[config.mk]
export PLATFORM = asap7
export DESIGN_NAME = snn_cfg_sequencer
export DESIGN_NICKNAME = d
export VERILOG_FILES = /design/src/rtl/snn_cfg_sequencer.sv
export SDC_FILE = /design/constraint.sdc
export NUM_CORES = 1
export LEC_CHECK = 0
export BUFFER_PORTS_ARGS = -buffer_cell BUFx4_ASAP7_75t_R
export CAP_MARGIN = 20
export CORE_ASPECT_RATIO = 1.4
export CORE_UTILIZATION = 29
export CORNER = TC
export DETAILED_ROUTE_END_ITERATION = 7
export PLACE_DENSITY = 0.53
export SETUP_SLACK_MARGIN = 2.0
export SLEW_MARGIN = 5
export SYNTH_ARGS = -nofsm -noshare
export SYNTH_HDL_FRONTEND = slang
export SYNTH_SLANG_ARGS = --single-unit
export TNS_END_PERCENT = 10
[constraint.sdc]
# times in ps, capacitances in fF
create_clock -name clk -period 400 [get_ports clk]
set_clock_uncertainty 10 [all_clocks]
set_input_delay 80 -clock clk [delete_from_list [all_inputs] [get_ports clk]]
set_output_delay 80 -clock clk [all_outputs]
set_load 2 [all_outputs]
[src/rtl/snn_cfg_sequencer.sv]
// Configuration sequencer: turns SPI register-write strobes into shadow-register
// updates and commits them to the neuron parameter port over valid/ready.
module snn_cfg_sequencer #(
    parameter int         NREG       = 14,
    parameter logic [3:0] CMD_CLR    = 4'hE,
    parameter logic [3:0] CMD_COMMIT = 4'hF
) (
    input  logic       clk,
    input  logic       rst_n,
    input  logic [3:0] wr_addr,
    input  logic [7:0] wr_data,
    input  logic       wr_en,
    output logic [3:0] param_addr,
    output logic [7:0] param_data,
    output logic       param_valid,
    input  logic       param_ready,
    output logic       busy,
    output logic       overflow,
    output logic [7:0] commit_count
);

    typedef enum logic [1:0] {
        IDLE = 2'd0,
        SCAN = 2'd1,
        SEND = 2'd2,
        DONE = 2'd3
    } state_t;

    localparam logic [3:0] LAST_IDX = 4'(NREG - 1);

    state_t          state_r;
    logic            wr_en_q;
    logic [7:0]      shadow_r [NREG];
    logic [NREG-1:0] dirty_r;
    logic            pend_valid_r;
    logic [3:0]      pend_addr_r;
    logic [7:0]      pend_data_r;
    logic            full_r;
    logic [3:0]      idx_r;
    logic [3:0]      param_addr_r;
    logic [7:0]      param_data_r;
    logic            param_valid_r;
    logic            busy_r;
    logic            overflow_r;
    logic [7:0]      commit_count_r;

    logic            wr_pulse_s;
    logic            ev_valid_s;
    logic [3:0]      ev_addr_s;
    logic [7:0]      ev_data_s;
    logic            sel_s;

    // Rising-edge detect on wr_en and selection of the event to serve in IDLE.
    always_comb begin
        wr_pulse_s = wr_en & ~wr_en_q;
        sel_s      = full_r | dirty_r[idx_r];
        if (pend_valid_r) begin
            ev_valid_s = 1'b1;
            ev_addr_s  = pend_addr_r;
            ev_data_s  = pend_data_r;
        end else begin
            ev_valid_s = wr_pulse_s;
            ev_addr_s  = wr_addr;
            ev_data_s  = wr_data;
        end
    end

    // Sequencer state, shadow bank, pending slot and all registered outputs.
    always_ff @(posedge clk or negedge rst_n) begin
        if (!rst_n) begin
            state_r        <= IDLE;
            wr_en_q        <= 1'b0;
            for (int i = 0; i < NREG; i++) shadow_r[i] <= 8'h00;
            dirty_r        <= '0;
            pend_valid_r   <= 1'b0;
            pend_addr_r    <= 4'h0;
            pend_data_r    <= 8'h00;
            full_r         <= 1'b0;
            idx_r          <= 4'h0;
            param_addr_r   <= 4'h0;
            param_data_r   <= 8'h00;
            param_valid_r  <= 1'b0;
            busy_r         <= 1'b0;
            overflow_r     <= 1'b0;
            commit_count_r <= 8'h00;
        end else begin
            wr_en_q <= wr_en;
            // While a commit runs, writes park in the single slot or are dropped.
            if ((state_r != IDLE) && wr_pulse_s) begin
                if (!pend_valid_r) begin
                    pend_valid_r <= 1'b1;
                    pend_addr_r  <= wr_addr;
                    pend_data_r  <= wr_data;
                end else begin
                    overflow_r <= 1'b1;
                end
            end
            case (state_r)
                IDLE: begin
                    if (pend_valid_r) begin
                        if (wr_pulse_s) begin
                            pend_addr_r <= wr_addr;
                            pend_data_r <= wr_data;
                        end else begin
                            pend_valid_r <= 1'b0;
                        end
                    end
                    if (ev_valid_s) begin
                        if (ev_addr_s <= LAST_IDX) begin
                            shadow_r[ev_addr_s] <= ev_data_s;
                            dirty_r[ev_addr_s]  <= 1'b1;
                        end else if (ev_addr_s == CMD_CLR) begin
                            overflow_r <= 1'b0;
                        end else if (ev_addr_s == CMD_COMMIT) begin
                            full_r  <= ev_data_s[0];
                            idx_r   <= 4'h0;
                            state_r <= SCAN;
                            busy_r  <= 1'b1;
                        end
                    end
                end
                SCAN: begin
                    if (sel_s) begin
                        param_addr_r  <= idx_r;
                        param_data_r  <= shadow_r[idx_r];
                        param_valid_r <= 1'b1;
                        state_r       <= SEND;
                    end else if (idx_r == LAST_IDX) begin
                        state_r <= DONE;
                    end else begin
                        idx_r <= idx_r + 4'd1;
                    end
                end
                SEND: begin
                    if (param_ready) begin
                        param_valid_r  <= 1'b0;
                        dirty_r[idx_r] <= 1'b0;
                        if (idx_r == LAST_IDX) begin
                            state_r <= DONE;
                        end else begin
                            idx_r   <= idx_r + 4'd1;
                            state_r <= SCAN;
                        end
                    end
                end
                DONE: begin
                    commit_count_r <= commit_count_r + 8'd1;
                    state_r        <= IDLE;
                    busy_r         <= 1'b0;
                end
                default: begin
                    state_r <= IDLE;
                    busy_r  <= 1'b0;
                end
            endcase
        end
    end

    assign param_addr   = param_addr_r;
    assign param_data   = param_data_r;
    assign param_valid  = param_valid_r;
    assign busy         = busy_r;
    assign overflow     = overflow_r;
    assign commit_count = commit_count_r;

endmodule

==> impl_metrics.ini, run 1 <==
[run_status]
status = complete, no violations

[timing]
slew_violations = 0
finalHoldViolations = 0
fmax_mhz = 2730
finalCritPeriodShare_pct = 91.7
grt_setup_unrepaired = false
tightest_slew_ps = 164
setup_tns_ps = 0
finalCriticalPeriod_ps = 367
max_slew_margin_pct = 48.8
setup_slack_ps = 33.1
finalSetupViolCount = 0

[min_path]
hp-class = in -> async

[drt]
ant_nets = 0
drc_errors = 0
routed_wl_um = 2920
routedLengthm2_um = 1160
via_per_inst = 6.72
vias = 8607
wl_m4_um = 162
initialDrtViolationCount = 188
first_pass_iters = 4
wire_per_inst_um = 2.28
dr.max_layer_used = M5
wl_m3_um = 1530

[flow_run]
drv_cap = 0

[synth]
synth_seq_cells = 170
yosysTopAreaCellShare_pct = 49.4
avgSynthCellArea_um2 = 0.144
netlist_instances = 906
synth_top_area_cell = DFFASRHQNx1
synth_flop_cell = DFFASRHQNx1
async_flop_share_pct = 100
yosys-top-cells-count = NAND2x1 (181), DFFASRHQNx1 (170), OA21x2 (126), INVx1 (84), BUFx2 (58)
ys_seq_area_share_pct = 49.4
yosysWarnings = 1
synth_cell_types = 30
yosysMostFrequentCell = NAND2x1
ys_top_cells_by_area = DFFASRHQNx1 (49%), NAND2x1 (12%), OA21x2 (9.9%), OA211x2 (3.6%), BUFx2 (3.2%)
synth_area_um2 = 131

[placed_design]
post-place-ws_ps = 45.0
gp_congestion = 0.581
hpwl_um = 1970
port-buffer-count = 38

[cells_and_area]
fillers = 2128
antenna-diode-count = 0
drive_above_1_share_pct = 28.9
area_growth_pct = 15.7
nNetsFinal = 1100
post-route-util_pct = 34.0

[critical_path]
rrSetupSlack_ps = 33
cp-start-kind = flip-flop
arrival_ps = 427
end_kind = flip-flop
crit_type = reg -> reg
critical_path.max_fanout = 45
worstPathRequired_ps = 460

[pwr]
ir_drop_mv = 5.21
p_leak_nw = 102
powerDensity_nw_per_um2 = 18800

[clocking]
cts_buffer_depth = 2
root_buffer = BUFx8
path_clk_slew_ps = 15
numCtsBuffers = 17
htree_levels = 4
cts_tree = built
clkLatencyLatePin_ps = 81
numClockSinks = 170
postCtsSetupBuffers = 0

[global_route]
grtUsageTotal_pct = 6.73
grt_pass1_vias = 7805
grt_pass1_wl_um = 4460
grt_max_degree = 51
grt-ovfl-total = 0

[die]
ioPinCount = 39
die_w_um = 19.9
floorplan.die_area_um2 = 540
rows = 92
coreArea_um2 = 444
start_util_pct = 29.4
die-height_um = 27.1
## per-stage QoR
step / std cells / total power, W / instance area (um^2) / hold slack [ps]
2_1_floorplan: 1075 / 0.00211 / 138 / 44.6
3_3_place_gp: 1247 / 0.00230 / 144 / 46.2
3_5_place_dp: 1247 / 0.00230 / 144 / 47.2
4_1_cts: 1280 / 0.00286 / 151 / 1.81
5_1_grt: 1281 / 0.00295 / 151 / 8.66
6_report: 1281 / 0.00284 / 151 / 8.28
## metal layers
layer | vias to the layer above | track usage [%]
M1 | 3173 | -
M2 | 5074 | 15.2
M5 | 0 | 1.79
M6 | 0 | 0
M3 | 320 | 14.2
M4 | 40 | 1.50
M7 | - | 0
## cells by family after synthesis
| logic type | Yosys count | share of synthesized area (%) |
|---|---|---|
| fa+ha+maj | 1 | 0.101 |
| compound gates | 263 | 21.6 |
| other cells | 1 | 0.0335 |
| simple gates | 304 | 20.5 |
| buf+inv | 159 | 7.36 |
| xor+xnor | 8 | 0.983 |
| flops | 170 | 49.4 |
## where the power goes
group	switching, W	internal (W)
Clock	0.000230	0.000323
Sequential	0.000197	0.000840
Combinational	0.000601	0.000651
## worst max-delay path, cell delays in order, from the launching register on
cell	delay, ps
DFFASRHQNx1	83
BUFx3	64
NAND2x1	17
OA211x2	41
AO21x1	27
AO32x1	33
OR3x1	29
AND2x2	20
## state kept, by name, summed over array words and instances (netlist names)
name and cells:
commit_count 8, busy 1, pend_addr_r 4, state_r 2
full_r 1, param_addr 4, param_data 8, idx_r 4
overflow 1, pend_data_r 8, dirty_r 14, shadow_r 112
wr_en_q 1, pend_valid_r 1, param_valid 1
## cell usage in the layout, fill, tap and decap left out, types with 2 or more instances in the layout
cell type and n:
OA211x2 40, OR3x1 44, BUFx16f 16, AO32x1 15, OR4x1 3, OAI21x1 13
AND3x1 8, BUFx10 2, AO21x1 43, TIEHIx1 170, OA22x2 2, INVx4 3
XNOR2x2 8, INVx3 3, NAND2x1 181, INVx1 84, BUFx6f 7, NOR2x1 23
DFFASRHQNx1 170, NAND3x1 2, OA21x2 126, OAI22x1 11, OR2x2 22, INVx5 4
BUFx2 4, AOI22x1 9, AND2x2 20, AOI21x1 3, BUFx3 16, BUFx4 37
## repair_timing
| item | in CTS | in global routing |
|---|---|---|
| hold buffers | 1 | 1 |
| endpoints found under the hold margin | 1 | 5 |
| setup endpoints to repair | 0 | 0 |
| resized for setup | 0 | 0 |
## path summary, 6_finish.rpt
| check | from | to | cells past startpoint |
|---|---|---|---|
| max in group asynchronous | rst_n | shadow_r[35] | 3 |
| setup reg to reg | idx_r[1] | param_data[1] | 7 |
| hold reg to reg | dirty_r[1] | dirty_r[1] | 1 |
| setup / recovery | idx_r[1] | param_data[1] | 7 |
| hold / removal | rst_n | commit_count[3] | 2 |
| min in group clk | wr_en | wr_en_q | 2 |
## final cells by class
cell class              count  area, um^2  share of cell area, %
flip-flops and latches    170        64.4                   42.7
multi-input cells         576        56.4                   37.4
tie cells                 170        7.44                   4.92
repair buffers             63        6.46                   4.28
clock buffers              21        5.86                   3.88
well taps                 184        5.37                   3.55
inverters                  86        3.81                   2.52
clock inverters            11        1.25                  0.830
Note: power is estimated with default switching activity, not from simulation.
==> run 2: changes to the inputs <==
--- a/config.mk
+++ b/config.mk
@@ -10,6 +10,7 @@
 export CORE_ASPECT_RATIO = 1.4
 export CORE_UTILIZATION = 29
 export CORNER = TC
+export CTS_BUF_LIST = BUFx4_ASAP7_75t_R
 export DETAILED_ROUTE_END_ITERATION = 7
 export PLACE_DENSITY = 0.53
 export SETUP_SLACK_MARGIN = 2.0
==> impl_metrics.ini, run 2 (synthesized netlist as in run 1, its figures left out) <==
[pwr]
p_leak_nw = 95.2
ir_drop_mv = 2.99
powerDensity_nw_per_um2 = 17500

[cells_and_area]
antenna-diode-count = 0
drive_above_1_share_pct = 28.9
mostFrequentLayoutCells = NAND2x1 (181), DFFASRHQNx1 (170), TIEHIx1 (170)
top_register = shadow_r
reg_top3 = shadow_r x112, dirty_r x14
nNetsFinal = 1100
area_growth_pct = 12.8
fillers = 2140
largest_reg_flops = 112
final_common_cell = NAND2x1

[timing]
finalSetupViolCount = 0
finalCriticalPeriod_ps = 364
finalCritPeriodShare_pct = 91.1
fmax_mhz = 2740
finalHoldViolations = 0
slew_violations = 0
hold_ws_ps = 4.03
max_slew_margin_pct = 49.7
grt_setup_unrepaired = false
setup_tns_ps = 0
tightest_slew_ps = 161

[critical_path]
cp_top_family = compound AO/OA/AOI/OAI gates
startpoint = idx_r[1]
crit_type = reg -> reg
path_cells = BUFx3 > NAND2x1 > OA211x2 > AO21x1 > AO32x1 > OR3x1 > AND2x2
critPathBufInv = 1
end_kind = flip-flop
critical_path.max_fanout = 45
critPathMaxStageDelay_ps = 88
r2r-start = idx_r[1]
arrival_ps = 431
cp-start-kind = flip-flop
rrSetupSlack_ps = 36
crit_slowest_cell = DFFASRHQNx1
worstPathRequired_ps = 466

[global_route]
grtUsageTotal_pct = 6.71
grt-ovfl-total = 0
grt_use_m2_pct = 15.2
grt_use_m4_pct = 1.42
grt_pass1_wl_um = 4440
top_usage_layer = M2
grt_max_degree = 51
grt_use_m3_pct = 14.1
grt_pass1_vias = 7784

[drt]
drc_errors = 0
via_per_inst = 6.75
initialDrtViolationCount = 212
wire_per_inst_um = 2.27
first_pass_iters = 3
vias = 8641
routed_wl_um = 2910
ant_nets = 0

[die]
rows = 92
start_util_pct = 29.4
floorplan.die_area_um2 = 540
die-height_um = 27.1
die_w_um = 19.9
coreArea_um2 = 444
ioPinCount = 39

[clocking]
postCtsSetupBuffers = 0
root_buffer = BUFx4
ctsResizeCount = 0
cts_buffer_depth = 2
cts_hold_buf = 2
htree_levels = 4
path_clk_slew_ps = 30
clkLatencyLatePin_ps = 82
numClockSinks = 170
numCtsBuffers = 17
cts_tree = built

[run_status]
status = complete, no violations

[placed_design]
hpwl_um = 1970
port-buffer-count = 38
gp_congestion = 0.581

[flow_run]
drv_cap = 0

[min_path]
hp-class = in -> async
[run 2: routing by layer]
metal	wire length [um]	vias to the layer above
M2	1150	5088
M4	164	37
M1	-	3173
M5	71	2
M7	0	-
M6	0	0
M3	1530	341
[run 2: worst paths after layout]
path	endpoint	cells past startpoint
worst min-delay path	commit_count[3]	2
worst max register to register	param_data[1]	7
min in group clk	wr_en_q	2
worst max-delay path	param_data[1]	7
worst min register to register	dirty_r[1]	1
max in group asynchronous	shadow_r[35]	3
[run 2: metrics by stage]
step	std cells	power, W	worst slack, ps	area, um^2	util, %
CTS	1281	0.00259	41.0	147	33.2
global route	1281	0.00268	23.4	147	33.2
floorplan	1075	0.00211	67.7	138	-
detailed placement	1247	0.00230	45.0	144	32.4
finish	1281	0.00258	35.6	147	33.2
global placement	1247	0.00230	47.1	144	32.4
[run 2: worst register-to-register path: cells and delay by family (launching register included)]
kind	cells	stage delay, ps
and+or+nand+nor	3	97
AOI/OAI and AO/OA	3	101
buffers and inverters	1	66
DFF	1	88
[run 2: report_power, final]
| group | total [W] | internal, W | switching [W] |
|---|---|---|---|
| combinational | 0.00125 | 0.000651 | 0.000600 |
| clock | 0.000295 | 0.000102 | 0.000194 |
| sequential | 0.00103 | 0.000834 | 0.000198 |
| total | 0.00258 | 0.00159 | 0.000991 |
[run 2: cell type report]
| cell class | count | area (um^2) | area share, % |
|---|---|---|---|
| Tie cell | 170 | 7.44 | 5.05 |
| Clock buffer | 19 | 1.94 | 1.32 |
| Tap cell | 184 | 5.37 | 3.64 |
| Timing Repair Buffer | 63 | 6.46 | 4.39 |
| Clock inverter | 13 | 1.37 | 0.931 |
| Inverter | 86 | 3.81 | 2.58 |
| Sequential cell | 170 | 64.4 | 43.8 |
| Multi-Input combinational cell | 576 | 56.4 | 38.3 |
==> run 3: changes to the inputs <==
--- a/config.mk
+++ b/config.mk
@@ -7,11 +7,12 @@
 export LEC_CHECK = 0
 export BUFFER_PORTS_ARGS = -buffer_cell BUFx4_ASAP7_75t_R
 export CAP_MARGIN = 20
-export CORE_ASPECT_RATIO = 1.4
+export CORE_ASPECT_RATIO = 1.75
 export CORE_UTILIZATION = 29
 export CORNER = TC
 export CTS_BUF_LIST = BUFx4_ASAP7_75t_R
 export DETAILED_ROUTE_END_ITERATION = 7
+export HOLD_SLACK_MARGIN = 6.0
 export PLACE_DENSITY = 0.53
 export SETUP_SLACK_MARGIN = 2.0
 export SLEW_MARGIN = 5
==> impl_metrics.ini, run 3 (synthesized netlist as in run 1, its figures left out) <==
[critical_path]
rr_worst_depth = 9
rrSetupSlack_ps = 21
critical_path.max_fanout = 16
arrival_ps = 433
cp-start-kind = flip-flop
worstPathRequired_ps = 454
worstReg2RegEnd = param_data[2]
crit_type = reg -> reg
r2r-start = idx_r[1]
end_kind = flip-flop

[min_path]
min_to = pend_data_r[3]
hold_depth = 2
min_from = wr_data[3]
hp-class = in -> reg

[timing]
finalCritPeriodShare_pct = 94.8
fmax_mhz = 2640
finalCriticalPeriod_ps = 379
finalSetupViolCount = 0
tightest_slew_ps = 192
grt_setup_unrepaired = false
setup_tns_ps = 0
max_slew_margin_pct = 39.9
finalHoldViolations = 0
slew_violations = 0

[global_route]
grt_pass1_vias = 7951
grt-ovfl-total = 0
grt_max_degree = 62
grtUsageTotal_pct = 6.88
grt_pass1_wl_um = 4600

[die]
die_w_um = 18.0
floorplan.die_area_um2 = 542
start_util_pct = 29.4
coreArea_um2 = 445
ioPinCount = 39
rows = 103
die-height_um = 30.1

[cells_and_area]
fillers = 2168
top_register = shadow_r
register_area_um2 = 64.4
instances_no_fill = 1315
fin_area_um2 = 150
post-route-util_pct = 33.6
antenna-diode-count = 0
largest_reg_flops = 112
final_common_cell = NAND2x1
nNetsFinal = 1112
area_growth_pct = 14.6
multiInputGateArea_um2 = 56.4
mostFrequentLayoutCells = NAND2x1 (181), DFFASRHQNx1 (170), TIEHIx1 (170)
drive_above_1_share_pct = 29.7
reg_top3 = shadow_r x112, dirty_r x14

[clocking]
root_buffer = BUFx4
cts_buffer_depth = 2
cts_tree = built
ctsResizeCount = 0
htree_levels = 4
numClockSinks = 170
postCtsSetupBuffers = 0
clkLatencyLatePin_ps = 82
numCtsBuffers = 17
cts_hold_buf = 2
path_clk_slew_ps = 30

[pwr]
swShare_pct = 38.7
power_frac_clock_pct = 11.5
powerDensity_nw_per_um2 = 17300
p_seq_share_pct = 39.9
p_int_w = 0.00159
p_leak_nw = 96.4
ir_drop_mv = 4.91
power.switching_w = 0.00100
share_comb_of_total_power_pct = 48.6

[drt]
first_pass_iters = 3
vias = 8781
wire_per_inst_um = 2.30
via_per_inst = 6.68
ant_nets = 0
drc_errors = 0
routed_wl_um = 3030
initialDrtViolationCount = 181

[placed_design]
port-buffer-count = 38
hpwl_um = 2100
gp_congestion = 0.546
dp_cells = 1274
placed_area_um2 = 145

[flow_run]
drv_cap = 0

[run_status]
status = complete, no violations
## run 3: worst max-delay path, cell delays in order (launching register included)
cell and delay [ps]:
DFFASRHQNx1 93, INVx2 46, BUFx3 39, AO21x1 26
OAI22x1 15, OAI21x1 21, AO21x2 25, BUFx3 36
OR3x1 26, AND2x2 19
## run 3: worst max-delay path by stage
stage | start | to | slack (ps) | cells after the start
2_1_floorplan | pend_valid_r | shadow_r[70] | 68 | 9
3_3_place_gp | idx_r[1] | idx_r[1] | 29 | 9
3_5_place_dp | idx_r[1] | idx_r[3] | 26 | 9
4_1_cts | idx_r[1] | param_data[2] | 23 | 9
5_1_grt | idx_r[1] | param_data[2] | 8 | 9
6_report | idx_r[1] | param_data[2] | 21 | 9
## run 3: layout make-up
type	instances	share of cell area (%)
flip-flops and latches	170	43.1
repair buffers	75	4.98
inverters	86	2.54
tie cells	170	4.97
multi-input cells	576	37.7
well taps	206	4.02
clock buffers	17	1.16
clock inverters	15	1.51
## run 3: metal layers
metal	routed length (um)	vias to the layer above	global-route usage, %
M1	-	3197	-
M3	1680	315	15.5
M6	0	0	0
M2	1140	5225	14.6
M5	68	0	1.88
M4	141	44	1.18
M7	0	-	0
## run 3: power groups by stage
stage / clock [W] / sequential (W) / combinational, W
floorplan: 0 / 0.00101 / 0.00110
global placement: 0 / 0.00105 / 0.00125
detailed placement: 0 / 0.00105 / 0.00126
CTS: 0.000304 / 0.00103 / 0.00126
global route: 0.000318 / 0.00105 / 0.00132
finish: 0.000298 / 0.00103 / 0.00126
## run 3: through the flow
stage / setup slack [ps] / total power [W] / hold slack, ps
global placement: 28.6 / 0.00231 / 47.3
detailed placement: 25.8 / 0.00231 / 46.7
floorplan: 67.7 / 0.00211 / 44.6
global route: 8.28 / 0.00269 / 6.58
CTS: 23.2 / 0.00260 / 6.76
finish: 20.9 / 0.00259 / 14.3
